`config.mk`:
```
export PLATFORM = asap7
export DESIGN_NAME = pong_engine
export DESIGN_NICKNAME = d
export VERILOG_FILES = /design/src/rtl/pong_engine.sv
export SDC_FILE = /design/constraint.sdc
export NUM_CORES = 1
export LEC_CHECK = 0
export BUFFER_PORTS_ARGS = -buffer_cell BUFx2_ASAP7_75t_R
export CORE_MARGIN = 2.5
export CORE_UTILIZATION = 50
export CORNER = BC
export DETAILED_ROUTE_END_ITERATION = 8
export PLACE_DENSITY = 0.74
export SYNTH_ARGS = -nofsm -noshare
export SYNTH_HDL_FRONTEND = slang
export SYNTH_SLANG_ARGS = --single-unit
```
`constraint.sdc`:
```
# times in ps, capacitances in fF
create_clock -name clk -period 540 [get_ports clk]
set_input_delay 108 -clock clk [delete_from_list [all_inputs] [get_ports clk]]
set_output_delay 108 -clock clk [all_outputs]
set_load 2 [all_outputs]
```
`src/rtl/pong_engine.sv`:
```
// Pong game engine for a COLS x ROWS LED matrix: game FSM, ball motion,
// paddle, difficulty selection, BCD scoring and finished-screen blink.
module pong_engine #(
  parameter  int unsigned COLS        = 5,
  parameter  int unsigned ROWS        = 7,
  parameter  int unsigned PADDLE_W    = 1,
  parameter  int unsigned WIN_SCORE   = 99,
  parameter  int unsigned BLINK_TICKS = 4,
  localparam int unsigned XW          = $clog2(COLS),
  localparam int unsigned YW          = $clog2(ROWS)
) (
  input  logic          clk,
  input  logic          rst,
  input  logic          tick,
  input  logic          key_sel,
  input  logic          key_up,
  input  logic          key_down,
  output logic [1:0]    state,
  output logic [1:0]    difficulty,
  output logic [XW-1:0] ball_x,
  output logic [YW-1:0] ball_y,
  output logic [XW-1:0] paddle,
  output logic [3:0]    score_units,
  output logic [3:0]    score_tens,
  output logic          won,
  output logic          lost,
  output logic          blank
);

  localparam int unsigned BW = (BLINK_TICKS > 1) ? $clog2(BLINK_TICKS) : 1;

  localparam logic [XW-1:0] X_ONE      = XW'(1);
  localparam logic [XW-1:0] X_MAX      = XW'(COLS - 1);
  localparam logic [XW-1:0] PAD_MAX    = XW'(COLS - PADDLE_W);
  localparam logic [XW:0]   PAD_SPAN   = (XW+1)'(PADDLE_W - 1);
  localparam logic [YW-1:0] Y_ONE      = YW'(1);
  localparam logic [YW-1:0] Y_MAX      = YW'(ROWS - 1);
  localparam logic [3:0]    WIN_TENS   = 4'(WIN_SCORE / 10);
  localparam logic [3:0]    WIN_UNITS  = 4'(WIN_SCORE % 10);
  localparam logic [BW-1:0] BLINK_LAST = BW'(BLINK_TICKS - 1);

  typedef enum logic [1:0] {
    IN_MENU  = 2'b00,
    RUNNING  = 2'b01,
    PAUSED   = 2'b10,
    FINISHED = 2'b11
  } state_t;

  state_t        state_q, state_d;
  logic [1:0]    diff_q, diff_d;
  logic [XW-1:0] ball_x_q, ball_x_d;
  logic [YW-1:0] ball_y_q, ball_y_d;
  logic          dir_x_q, dir_x_d;   // 1 = +1, 0 = -1
  logic          dir_y_q, dir_y_d;
  logic [XW-1:0] paddle_q, paddle_d;
  logic [3:0]    units_q, units_d;
  logic [3:0]    tens_q, tens_d;
  logic          won_q, won_d;
  logic          lost_q, lost_d;
  logic          blank_q, blank_d;
  logic [1:0]    step_cnt_q, step_cnt_d;
  logic [BW-1:0] blink_cnt_q, blink_cnt_d;

  logic [XW-1:0] x_step;
  logic [YW-1:0] y_step;
  logic [1:0]    step_last;
  logic          hit;
  logic [3:0]    units_inc, tens_inc;

  always_ff @(posedge clk or negedge rst) begin
    if (!rst) begin
      state_q     <= IN_MENU;
      diff_q      <= '0;
      ball_x_q    <= '0;
      ball_y_q    <= '0;
      dir_x_q     <= 1'b1;
      dir_y_q     <= 1'b1;
      paddle_q    <= '0;
      units_q     <= '0;
      tens_q      <= '0;
      won_q       <= 1'b0;
      lost_q      <= 1'b0;
      blank_q     <= 1'b0;
      step_cnt_q  <= '0;
      blink_cnt_q <= '0;
    end else begin
      state_q     <= state_d;
      diff_q      <= diff_d;
      ball_x_q    <= ball_x_d;
      ball_y_q    <= ball_y_d;
      dir_x_q     <= dir_x_d;
      dir_y_q     <= dir_y_d;
      paddle_q    <= paddle_d;
      units_q     <= units_d;
      tens_q      <= tens_d;
      won_q       <= won_d;
      lost_q      <= lost_d;
      blank_q     <= blank_d;
      step_cnt_q  <= step_cnt_d;
      blink_cnt_q <= blink_cnt_d;
    end
  end

  always_comb begin
    state_d     = state_q;
    diff_d      = diff_q;
    ball_x_d    = ball_x_q;
    ball_y_d    = ball_y_q;
    dir_x_d     = dir_x_q;
    dir_y_d     = dir_y_q;
    paddle_d    = paddle_q;
    units_d     = units_q;
    tens_d      = tens_q;
    won_d       = won_q;
    lost_d      = lost_q;
    blank_d     = blank_q;
    step_cnt_d  = step_cnt_q;
    blink_cnt_d = blink_cnt_q;

    x_step    = dir_x_q ? (ball_x_q + X_ONE) : (ball_x_q - X_ONE);
    y_step    = dir_y_q ? (ball_y_q + Y_ONE) : (ball_y_q - Y_ONE);
    // period P = 4 - difficulty, so the last counter value is 3 - difficulty
    step_last = 2'd3 - diff_q;
    // landing is judged against the paddle before any same-cycle move
    hit       = ({1'b0, x_step} >= {1'b0, paddle_q}) &&
                ({1'b0, x_step} <= ({1'b0, paddle_q} + PAD_SPAN));
    if (units_q == 4'd9) begin
      units_inc = 4'd0;
      tens_inc  = tens_q + 4'd1;
    end else begin
      units_inc = units_q + 4'd1;
      tens_inc  = tens_q;
    end

    unique case (state_q)
      IN_MENU: begin
        if (key_sel) begin
          state_d    = RUNNING;
          ball_x_d   = '0;
          ball_y_d   = '0;
          dir_x_d    = 1'b1;
          dir_y_d    = 1'b1;
          paddle_d   = '0;
          units_d    = '0;
          tens_d     = '0;
          won_d      = 1'b0;
          lost_d     = 1'b0;
          step_cnt_d = '0;
        end else if (key_up) begin
          diff_d = diff_q + 2'd1;
        end else if (key_down) begin
          diff_d = diff_q - 2'd1;
        end
      end

      RUNNING: begin
        if (key_sel) begin
          state_d = PAUSED;
        end else begin
          if (key_up) begin
            if (paddle_q < PAD_MAX) paddle_d = paddle_q + X_ONE;
          end else if (key_down) begin
            if (paddle_q != '0) paddle_d = paddle_q - X_ONE;
          end

          if (tick) begin
            if (step_cnt_q == step_last) begin
              step_cnt_d = '0;
              ball_x_d   = x_step;
              ball_y_d   = y_step;
              if (x_step == '0) dir_x_d = 1'b1;
              else if (x_step == X_MAX) dir_x_d = 1'b0;
              if (y_step == '0) dir_y_d = 1'b1;
              if (y_step == Y_MAX) begin
                if (hit) begin
                  units_d = units_inc;
                  tens_d  = tens_inc;
                  dir_y_d = 1'b0;
                  if (units_inc == WIN_UNITS && tens_inc == WIN_TENS) begin
                    won_d   = 1'b1;
                    state_d = FINISHED;
                  end
                end else begin
                  lost_d  = 1'b1;
                  state_d = FINISHED;
                end
              end
            end else begin
              step_cnt_d = step_cnt_q + 2'd1;
            end
          end
        end
      end

      PAUSED: begin
        if (key_sel) begin
          state_d = RUNNING;
        end else if (key_down) begin
          state_d = FINISHED;
          won_d   = 1'b0;
          lost_d  = 1'b0;
        end
      end

      FINISHED: begin
        if (key_sel) begin
          state_d     = IN_MENU;
          blank_d     = 1'b0;
          won_d       = 1'b0;
          lost_d      = 1'b0;
          blink_cnt_d = '0;
        end else if (tick) begin
          if (blink_cnt_q == BLINK_LAST) begin
            blink_cnt_d = '0;
            blank_d     = ~blank_q;
          end else begin
            blink_cnt_d = blink_cnt_q + BW'(1);
          end
        end
      end

      default: state_d = IN_MENU;
    endcase
  end

  assign state       = state_q;
  assign difficulty  = diff_q;
  assign ball_x      = ball_x_q;
  assign ball_y      = ball_y_q;
  assign paddle      = paddle_q;
  assign score_units = units_q;
  assign score_tens  = tens_q;
  assign won         = won_q;
  assign lost        = lost_q;
  assign blank       = blank_q;

endmodule

```
## After elaboration in Yosys (flattened, before gate mapping)

Cells that the tools add are included.
Widths: inputs -> output; s select.

| word-level totals | value |
|---|---|
| bits in registers | 30 |
| input bits | 6 |
| output and inout port bits | 24 |

| operators by class | value |
|---|---|
| add/subtract/negate cells | 13 |
| magnitude comparators | 3 |
| equality and inequality tests | 31 |
| multiplexer cells | 85 |
| bitwise gates (word level) | 2 |
| reductions and logical operators | 22 |

Operator list:

| kind | number |
|---|---|
| $mux 4 | 13 |
| $mux 3 | 14 |
| $mux 2 | 18 |
| $mux 1 | 29 |
| $ne 3x3->1 const B | 8 |
| $ne 2x2->1 const B | 11 |
| $pmux 3 s2 | 3 |
| $pmux 4 s2 | 2 |
| $reduce_and 7->1 | 2 |
| $eq 4x4->1 const B | 3 |
| $reduce_and 6->1 | 2 |
| $add 3x1->3 const B | 3 |
| $reduce_and 9->1 | 1 |
| $sub 3x1->3 const B | 3 |
| $add 4x1->4 const B | 2 |
| $pmux 2 s4 | 1 |
| $reduce_and 8->1 | 1 |
| $reduce_bool 2->1 | 4 |
| $add 2x1->2 const B | 3 |
| $eq 2x2->1 const B | 3 |
| $eq 3x3->1 const B | 2 |
| $logic_not 3->1 | 2 |
| $pmux 1 s3 | 2 |
| $reduce_and 3->1 | 2 |
| other kinds (19) | 22 |

## Longest topological paths before layout

Gate-level depths: netlist of the first run.

| depth | value |
|---|---|
| depth after elaboration | 11 |
| mapped depth | 8 |
| depth with buffers taken out | 6 |

## Least setup slack after synthesis of the first run

OpenSTA, ideal clock, no wires.

| timing path | value |
|---|---|
| path type | input to register |
| start point | input port key_sel |
| end point | register ball_y_q[2] (netlist: ball_y[2]) |
| arrival | 254.5 ps |
| slack | 270.9 ps |
| stages | 6 |
| buffers on the path | 1 |
| cell sequence | BUFx2 -> NAND2x1 -> AOI211x1 -> OA21x2 -> XNOR2x2 -> AND2x2 |

| on the way | value |
|---|---|
| longest elaborated chain between the ends | 2 |

RTL lines:

| item | line | RTL |
|---|---|---|
| start: declaration | 15 | `input logic key_sel,` |
| $ne 2x2->1 (no source line) | - |  |
| $reduce_and 5->1 (no source line) (*) | - |  |
| end signal: assignment | 90 | `ball_y_q <= ball_y_d;` |
| end: declaration | 52 | `logic [YW-1:0] ball_y_q, ball_y_d;` |

Mark *: on every way between the ends. The rest lies on a longest branch, timed or not.
A chain may end at the register's enable or synchronous reset.

## Worst setup path after layout of the first run

| timing path | value |
|---|---|
| start point | register state_q[1] (netlist: state[1]) |
| end point | output port state[1] |

RTL lines:

| item | line | RTL |
|---|---|---|
| start: declaration | 49 | `state_t state_q, state_d;` |
| start signal: assignment | 87 | `state_q <= state_d;` |
| end: declaration | 18 | `output logic [1:0] state,` |

No word-level cell between the ends.

==> impl_results.md, run 1 <==
- Fin Clk Skew: around 3.3 ps
- Antenna diodes: 0
- Routed WL per cell: 1.77 µm
- Via count: 2234
- PwrDens: between 10000 and 15000 nW/µm²
- CP max stage cell: DFFASRHQNx1
- WHS: 41.7 ps
- RD Place Congestion: 0.558
- Yosys top cell by area: DFFASRHQNx1
- Die Height: 12.9 µm
- Flop2flop setup slack: ~260 ps
- Post-route ant nets: 0
- Grt M4 use: 0.0193
- Post-layout util: 0.607
- First-pass GRT wire length: 962 µm
- Via density: around 6.6
- RSZ-0062 raised after global routing: no
- Post-layout nets: 288
- Post-synthesis register bit count: 30
- Syn Area/Cell: 0.136 µm²
- Most numerous cell in the Yosys netlist: INVx1
- Postcts setup bufs: 0
- Top cells by count, synth: INVx1, DFFASRHQNx1, AO21x1, AND2x2
- Die ar.: 165 µm²
- Post-cts resize count: 0
- Synth Instances: 227
- Drt pass-1 iters: 3
- H-tree depth: 2
- Fmax: between 3 and 4 GHz
- Max_slew headroom: 0.668
- Worst hold stages: 1
- Gr usage total: 0.0444
- Ys async rst share: 1.00
- Iter 0 DRT Violations: 82
- CP cell instances: INVx1 -> BUFx2
- Int Pwr: ~0.27 mW
- CTS tree: done
- Length in cells of the worst reg-to-reg path: 5
- Worst VDD drop: 0.00264 V
- Root buffer cell: BUFx2
- M3 usage: 0.0892
- Largest net degree at the start of global routing: 31
- Clock-pin slew on the worst setup and hold paths: 24 ps
- Crit path DAT: roughly 190 ps
- Kind of start point of the critical path: flip-flop
- Outcome: finished, final reports clean
- Synth top area share: 0.369
- Post-synthesis cell type count: 40
- Final Max Slew Viols: 0
- IO Pins: 30
- Max cap viols: 0
- Later-pin clock latency in the skew report: about 37 ps
- Comb pwr share: 0.531
- Post-synthesis sequential area ratio: 0.369
- Top_reg_cell synth: DFFASRHQNx1
- Area Growth Syn to Fin: 15.7%
- Grt peak-use layer: M2
- DP Worst Slack: 231 ps
- Core Region: slightly below 60 µm²
- DRC errors left: 0
- Type of the most critical hold path: reg -> reg
- Setup tns final: 0 ps
- WS Path Type: reg -> out
- Crit-path max cell delay: 82 ps
- Clk sinks: 30
- Port Buffer Count: 29
- Post-CTS Hold Buffers: 0
- Post-Syn Area: roughly 31 µm²
- Drt total wl: about 600 µm
- Reg2Reg Capture Point: score_units[3]
- Hold worst-path end: won
- Worst path required time: 432 ps
- Worst-Margin Slew: 106 ps
- Worst min-delay path startpoint: won
- Share of cells above drive strength 1: 0.309
- Fin crit share: 0.550
- Leak pwr: 18.0 nW
- Num CTS Buffers: 5
- Final HPWL DP: 467 µm
- Congestion Overflow GR: 0
- Critical Path Sink Type: primary output
- Max Root-Sink Buffers: 2
- Area contributors post-synth: DFFASRHQNx1, XNOR2x2, AO21x1
- Cell Rows: 28
- Starting Density: 0.524
- Die W: 12.9 µm
- Yosys warns: 1
- Post-layout minimum cycle time: 297 ps
- # setup viols final: 0
- Sw power: 0.205 mW
- GR M2 Demand/Resource: 0.0958
- Switching power share of the total: 0.428
- RR Startpoint: state[1]
- Final Hold Fails: 0
- Sequential Power Share: 0.333
- Fin worst setup slack: 243 ps
- Clock power share: 0.136
- Vias in the first global route: 2000
- CP max FO: 17
-- registers in the layout (all words and copies together), names as in the netlist, 2 cells and up --
| register | flops |
|---|---|
| difficulty | 2 |
| ball_y | 3 |
| score_tens | 4 |
| blink_cnt_q | 2 |
| paddle | 3 |
| ball_x | 3 |
| step_cnt_q | 2 |
| state | 2 |
| score_units | 4 |
-- cells in the final DEF (no fill, tap or decap), types with 2 or more instances in the layout --
master       synthesis  layout
BUFx2                7      34
INVx1               32      32
DFFASRHQNx1         30      30
TIEHIx1              1      30
AO21x1              17      17
AND2x2              12      12
OR3x1               11      11
NOR2x1              11      11
OA21x2              10      10
XNOR2x2             10      10
NAND2x1              9       9
AND3x1               9       9
OR4x1                9       9
OA211x2              7       7
AOI211x1             6       6
AOI21x1              6       6
OAI21x1              5       5
AND4x1               5       5
XOR2x2               3       3
INVx4                1       2
NOR3x1               2       2
AO221x1              2       2
OAI22x1              2       2
OR2x2                2       2
-- critical path: cells and delay by family, from the launching register on --
| family | cells | cell delay, ps |
|---|---|---|
| flops | 1 | 82 |
| buf+inv | 2 | 68 |
-- cell families after synthesis --
family	after synthesis	synth area share
other	1	0.00142
AND/OR/NAND/NOR	73	0.222
AO/OA/AOI/OAI	62	0.238
flip-flops	30	0.369
buffers and inverters	45	0.0837
XOR/XNOR	15	0.0790
adder cells (fa/ha/maj)	1	0.00662
-- worst max path at each step --
stage	cells past startpoint	start	end	slack [ps]
after floorplan	6	key_sel	ball_y[2]	271
after global placement	6	key_sel	score_units[3]	233
after detailed placement	6	key_sel	score_units[3]	231
after CTS	2	state[1]	state[1]	243
after global routing	2	state[1]	state[1]	233
final	2	state[1]	state[1]	243
-- routing by layer --
metal	wire, µm	vias to the layer above	part of all wire
M1	-	853	-
M2	224	1249	0.37
M3	302	113	0.51
M4	56	19	0.094
M5	15	0	0.025
M6	0	0	0
M7	0	-	0
-- cell type report --
type / instances / area, µm²
inverters: 34 / 1.55
repair buffers: 29 / 2.11
flip-flops and latches: 30 / 11.4
well taps: 56 / 1.63
multi-input cells: 151 / 16.8
clock buffers: 7 / 0.773
fillers: 303 / 23.1
clock inverters: 1 / 0.0875
tie cells: 30 / 1.31
-- metrics by stage --
step	area (µm²)	total power [mW]	cells
finish	35.7	0.479	338
global placement	34.8	0.416	330
floorplan	32.1	0.380	256
global route	35.7	0.500	338
CTS	35.7	0.483	338
detailed placement	34.8	0.418	330
-- power by group through the flow --
| stage | sequential, mW | combinational, mW | clock, mW |
|---|---|---|---|
| 2_1_floorplan | 0.138 | 0.242 | 0 |
| 3_3_place_gp | 0.162 | 0.255 | 0 |
| 3_5_place_dp | 0.162 | 0.256 | 0 |
| 4_1_cts | 0.160 | 0.257 | 0.0660 |
| 5_1_grt | 0.163 | 0.267 | 0.0688 |
| 6_report | 0.160 | 0.254 | 0.0651 |
No activity file was read; power rests on OpenSTA's default activity.
==> inputs of run 2 (changes only) <==
- PLACE_DENSITY: 0.74 -> 0.77
- clock period: 540 -> 260 ps (I/O delays scaled with it)
==> run 2 against run 1 <==
First-iteration DRC count is 2.4% lower; power is 110% higher; combinational power is 130% higher; utilization is 0.94 points higher; critical endpoint is now score_units[3]; global-route usage is 0.36 points higher; highest routed layer unchanged; routed wire length is 4.0% higher; final area is 1.6% higher; final cell count is 2.4% higher; die area stayed put; non-clock buffer count is 9 higher; sequential power is 92% higher.
==> impl_results.md, run 2 (same netlist as run 1, synthesis figures left out) <==
- Worst-Margin Slew: 103 ps
- Drt total wl: 622 µm
- Most common cell after layout, fill and taps aside: BUFx2
- Area Growth Syn to Fin: 17.5%
- First-pass GRT wire length: between 1000 and 1500 µm
- Crit path from: paddle[1]
- Worst path required time: 294 ps
- Via count: approximately 2200
- Vias in the first global route: ~2100
- CTS tree: done
- Critical Path Sink Type: flip-flop
- Max cap viols: 0
- Die ar.: 165 µm²
- Fmax: 4.02 GHz
- CP max FO: 10
- Final HPWL DP: 493 µm
- Gr usage total: 0.0480
- Worst VDD drop: 0.00533 V
- Leak pwr: ~19 nW
- Worst setup endpoint: score_units[3]
- Die Height: 12.9 µm
- Post-route ant nets: 0
- PwrDens: 27500 nW/µm²
- Seq. cell area: 11.4 µm²
- Max Root-Sink Buffers: 2
- WS Path Type: reg -> reg
- Port Buffer Count: 29
- Antenna diodes: 0
- Fillers: 341
- Drt pass-1 iters: 2
- Largest net degree at the start of global routing: 31
- M4 WL: around 60 µm
- Routed WL per cell: 1.80 µm
- Num CTS Buffers: 5
- Outcome: finished, final reports clean
- Congestion Overflow GR: 0
- Final Max Slew Viols: 0
- Iter 0 DRT Violations: 80
- Post-Place Cell Area: about 36 µm²
- Fin Clk Skew: 3.08 ps
- Crit path DAT: 283 ps
- M3 Wirelength: 313 µm
- Cell Rows: 28
- Post-layout minimum cycle time: 249 ps
- Share of cells above drive strength 1: 0.331
- RSZ-0062 raised after global routing: no
- DRC errors left: 0
- H-tree depth: 2
- Area taken by multi-input logic gates: 16.8 µm²
- RD Place Congestion: approximately 0.56
- Fin area: about 36 µm²
- M2 wire length: 223 µm
- Fin crit share: 0.957
- Root buffer cell: BUFx2
- Die W: 12.9 µm
- Later-pin clock latency in the skew report: 37 ps
- Via density: around 6.4
- Final Hold Fails: 0
- Flop2flop setup slack: 11 ps
- Clk sinks: 30
- Clock-pin slew on the worst setup and hold paths: 21 ps
- WHS: between 30 and 40 ps
- Kind of start point of the critical path: flip-flop
- Setup tns final: 0 ps
- # setup viols final: 0
- Commonest non-fill, non-tap cells in the layout: BUFx2, INVx1, DFFASRHQNx1, TIEHIx1, AO21x1
- Length in cells of the worst reg-to-reg path: 6
- Core Region: a little under 60 µm²
- Max_slew headroom: 0.677
- Post-layout nets: 297
- Starting Density: 0.524
- Type of the most critical hold path: in -> async
- Reg2Reg Capture Point: score_units[3]
- RR Startpoint: paddle[1]
- IO Pins: 30
run 2: changes by cell type in the layout (fill, tap and decap cells not counted), sizes merged:
cell | previous run | this run
BUF | 36 | 44
run 2: how the worst min path moves through the flow:
stage / to / start / cells past startpoint / slack [ps]
2_1_floorplan: dir_x_q / rst / 0 / 26
3_3_place_gp: won / won / 1 / 40
3_5_place_dp: won / won / 1 / 40
4_1_cts: ball_y[2] / rst / 1 / 30
5_1_grt: score_units[3] / rst / 1 / 31
6_report: score_units[3] / rst / 1 / 30
run 2: cell type report:
type	count	share of cell area
inverters	34	0.0427
clock inverters	1	0.00201
flip-flops and latches	30	0.314
tie cells	30	0.0362
clock buffers	6	0.0149
well taps	56	0.0451
multi-input cells	151	0.465
repair buffers	38	0.0801
run 2: where the power goes:
| part | internal (mW) | leakage [nW] | switching [mW] |
|---|---|---|---|
| logic | 0.294 | 14.9 | 0.288 |
| registers | 0.225 | 3.27 | 0.0837 |
| clock network | 0.0451 | 0.419 | 0.0601 |
| total | 0.564 | 18.6 | 0.431 |
run 2: repair_timing:
item	CTS	global route
setup endpoints to repair	0	5
gates resized for setup	0	1
setup buffers	0	0
hold buffers	0	0
run 2: layer usage:
metal,global-route usage,vias up,part of all wire
M5,0.0140,0,0.042
M4,0.0207,26,0.096
M3,0.0997,121,0.50
M1,-,871,-
M2,0.0979,1209,0.36
M6,0,0,0
M7,0,-,0
run 2: through the flow:
step / utilization / cells / power, mW / setup slack [ps]
floorplan: - / 256 / 0.790 / 31.3
CTS: 0.616 / 346 / 1.00 / 1.67
global placement: 0.605 / 339 / 0.892 / 9.37
global route: 0.616 / 346 / 1.04 / 4.10
detailed placement: 0.605 / 339 / 0.899 / 5.52
finish: 0.616 / 346 / 0.996 / 11.2
run 2: worst max-delay path, stage by stage (launching register included):
cell	delay [ps]
DFFASRHQNx1	62
XOR2x1	25
OA211x2	28
OR4x1	32
OR4x2	46
AND2x4	25
AO221x2	25
==> inputs of run 3 (changes only) <==
- ABC_AREA: not set -> 1
- BUFFER_PORTS_ARGS: -buffer_cell BUFx2_ASAP7_75t_R -> -buffer_cell BUFx3_ASAP7_75t_R
- PLACE_DENSITY: 0.77 -> 0.76
==> run 3 against run 2 <==
Register-to-register slack improved by 26 ps; sequential share of layout area is 3.6 points lower; worst setup slack better by 26 ps; routed wire length grew 3.7%; global-route usage decreased by 0.24 points; final area increased by 13%; clock-buffer cell count is 2 higher; utilization shrank 0.85 points; synthesized cell count increased by 19%; sequential power grew 2%; flip-flop and latch count unchanged.
==> impl_results.md, run 3 <==
- Congestion Overflow GR: 0
- Starting Density: 0.524
- Top cells by count, synth: NOR2x1, INVx1, DFFASRHQNx1, NAND2x1, OAI21x1
- CP cell instances: INVx1 -> NAND2x1 -> OAI21x1 -> XOR2x2 -> NAND2x1 -> AOI21x1 -> AOI21x1 -> NOR2x2 -> OAI21x1
- Antenna diodes: 0
- Area contributors post-synth: DFFASRHQNx1, NOR2x1, OAI21x1
- Leak pwr: 21.7 nW
- DRC errors left: 0
- Area taken by multi-input logic gates: 20.7 µm²
- Post-layout minimum cycle time: 223 ps
- Ys async rst share: 1.00
- Fmax: 4.48 GHz
- Fin crit share: 0.858
- Max_slew headroom: 0.760
- Max Root-Sink Buffers: 2
- Share of cells above drive strength 1: 0.258
- Post-synthesis sequential area ratio: 0.322
- Critical Path Sink Type: flip-flop
- Num CTS Buffers: 5
- Core Region: 67.4 µm²
- Non-Filler Instances: 393
- Post-synthesis cell type count: 32
- Setup tns final: 0 ps
- Iter 0 DRT Violations: between 100 and 150
- Via count: 2387
- Clk sinks: 30
- Drt pass-1 iters: 3
- Kind of start point of the critical path: flip-flop
- Synth Instances: 271
- Seq. cell area: 11.4 µm²
- Worst VDD drop: between 0.006 and 0.007 V
- CTS tree: done
- Post-route ant nets: 0
- Largest net degree at the start of global routing: 31
- RR Startpoint: dir_x_q
- Type of the most critical hold path: in -> async
- Final HPWL DP: about 500 µm
- Post-layout util: 0.608
- Die W: 13.4 µm
- Die ar.: 180 µm²
- # setup viols final: 0
- Via density: 6.07
- PwrDens: 32700 nW/µm²
- Commonest non-fill, non-tap cells in the layout: NOR2x1, BUFx3, INVx1, DFFASRHQNx1, TIEHIx1
- Post-synthesis register bit count: 30
- IO Pins: 30
- CP max FO: 5
- Drt total wl: around 650 µm
- Most numerous cell in the Yosys netlist: NOR2x1
- Post-CTS Hold Buffers: 0
- Postcts setup bufs: 0
- Crit path DAT: 247 ps
- Vias in the first global route: around 2200
- Yosys warns: 1
- Worst path required time: between 200 and 300 ps
- CP max stage cell: DFFASRHQNx1
- First-pass GRT wire length: ~1100 µm
- CP top delay family: compound AO/OA/AOI/OAI gates
- Placed Instances: ~390
- Cell Rows: 30
- Final Max Slew Viols: 0
- Buf/Inv on CP: 1
- Post-Syn Area: 35.3 µm²
- Max cap viols: 0
- Top_reg_cell synth: DFFASRHQNx1
- Area Growth Syn to Fin: 16.0%
- Flop2flop setup slack: 37 ps
- Length in cells of the worst reg-to-reg path: 9
- Post-layout nets: 339
- Post-cts resize count: 0
- Root buffer cell: BUFx2
- Final Hold Fails: 0
- Die Height: roughly 13 µm
- Yosys top cell by area: DFFASRHQNx1
- Later-pin clock latency in the skew report: roughly 38 ps
- WS Path Type: reg -> reg
- Crit-path max cell delay: 56 ps
- Clock-pin slew on the worst setup and hold paths: approximately 21 ps
- Worst-Margin Slew: 76.7 ps
- Most common cell after layout, fill and taps aside: NOR2x1
- Synth top area share: 0.322
- Port Buffer Count: 29
- Fin Clk Skew: 3.13 ps
- RSZ-0062 raised after global routing: no
- Outcome: finished, final reports clean
- Routed WL per cell: 1.64 µm
- H-tree depth: 2
- Syn Area/Cell: 0.130 µm²
- Fillers: ~400
- Reg2Reg Capture Point: score_tens[3]
- Gr usage total: 0.0457
- RD Place Congestion: 0.545
-- run 3: cell types whose count changed after synthesis, moves of 10 or more --
cell,change
OR3x1,-10
INVx2,+10
AOI21x1,+15
XOR2x2,+12
NAND3x1,+10
OAI21x1,+19
NOR2x1,+23
NAND2x1,+18
-- run 3: per-stage QoR --
step / cell area (µm²) / worst slack, ps / hold WS, ps / power (mW)
2_1_floorplan: 36.5 / 56.3 / 26.2 / 1.10
3_3_place_gp: 40.1 / 40.8 / 38.2 / 1.20
3_5_place_dp: 40.1 / 38.9 / 38.7 / 1.21
4_1_cts: 40.9 / 38.0 / 21.0 / 1.35
5_1_grt: 40.9 / 26.4 / 17.6 / 1.40
6_report: 40.9 / 37.0 / 19.3 / 1.34
-- run 3: final cells by class --
class	count	share of cell area
multi-input combinational	189	0.505
sequential	30	0.278
timing repair buffer	32	0.0684
inverter	44	0.0534
tap	60	0.0428
tie	30	0.0321
clock buffer	8	0.0207
-- run 3: layer usage --
metal  routed length (µm)  track usage
M3                    308       0.0856
M7                      0            0
M5                     14       0.0110
M6                      0            0
M2                    258        0.107
M4                     64       0.0183
-- run 3: cell families (layout without fill, tap and decap cells) --
kind of cell               after synthesis  after routing  synth area share
and+or+nand+nor                         99             99             0.280
AOI/OAI and AO/OA                       71             71             0.218
buffers and inverters                   51             84            0.0905
DFF                                     30             30             0.322
xor gates and xnor gates                18             18            0.0819
adders and majority gates                1              1           0.00579
other                                    1             30           0.00124
-- run 3: worst max-delay path by stage --
stage | from | end | slack (ps) | cells past startpoint
6_report | dir_x_q | score_tens[3] | 37 | 9
5_1_grt | dir_x_q | score_tens[1] | 26 | 9
3_3_place_gp | key_sel | ball_y[2] | 41 | 9
4_1_cts | dir_x_q | score_tens[3] | 38 | 9
3_5_place_dp | key_sel | ball_y[2] | 39 | 9
2_1_floorplan | key_sel | ball_y[2] | 56 | 9
-- run 3: where the power goes --
part	switching, mW	leakage (nW)	total, mW	internal [mW]
logic	0.507	17.7	0.888	0.382
registers	0.0801	3.29	0.315	0.234
clock network	0.0616	0.641	0.135	0.0737
total	0.648	21.7	1.34	0.690
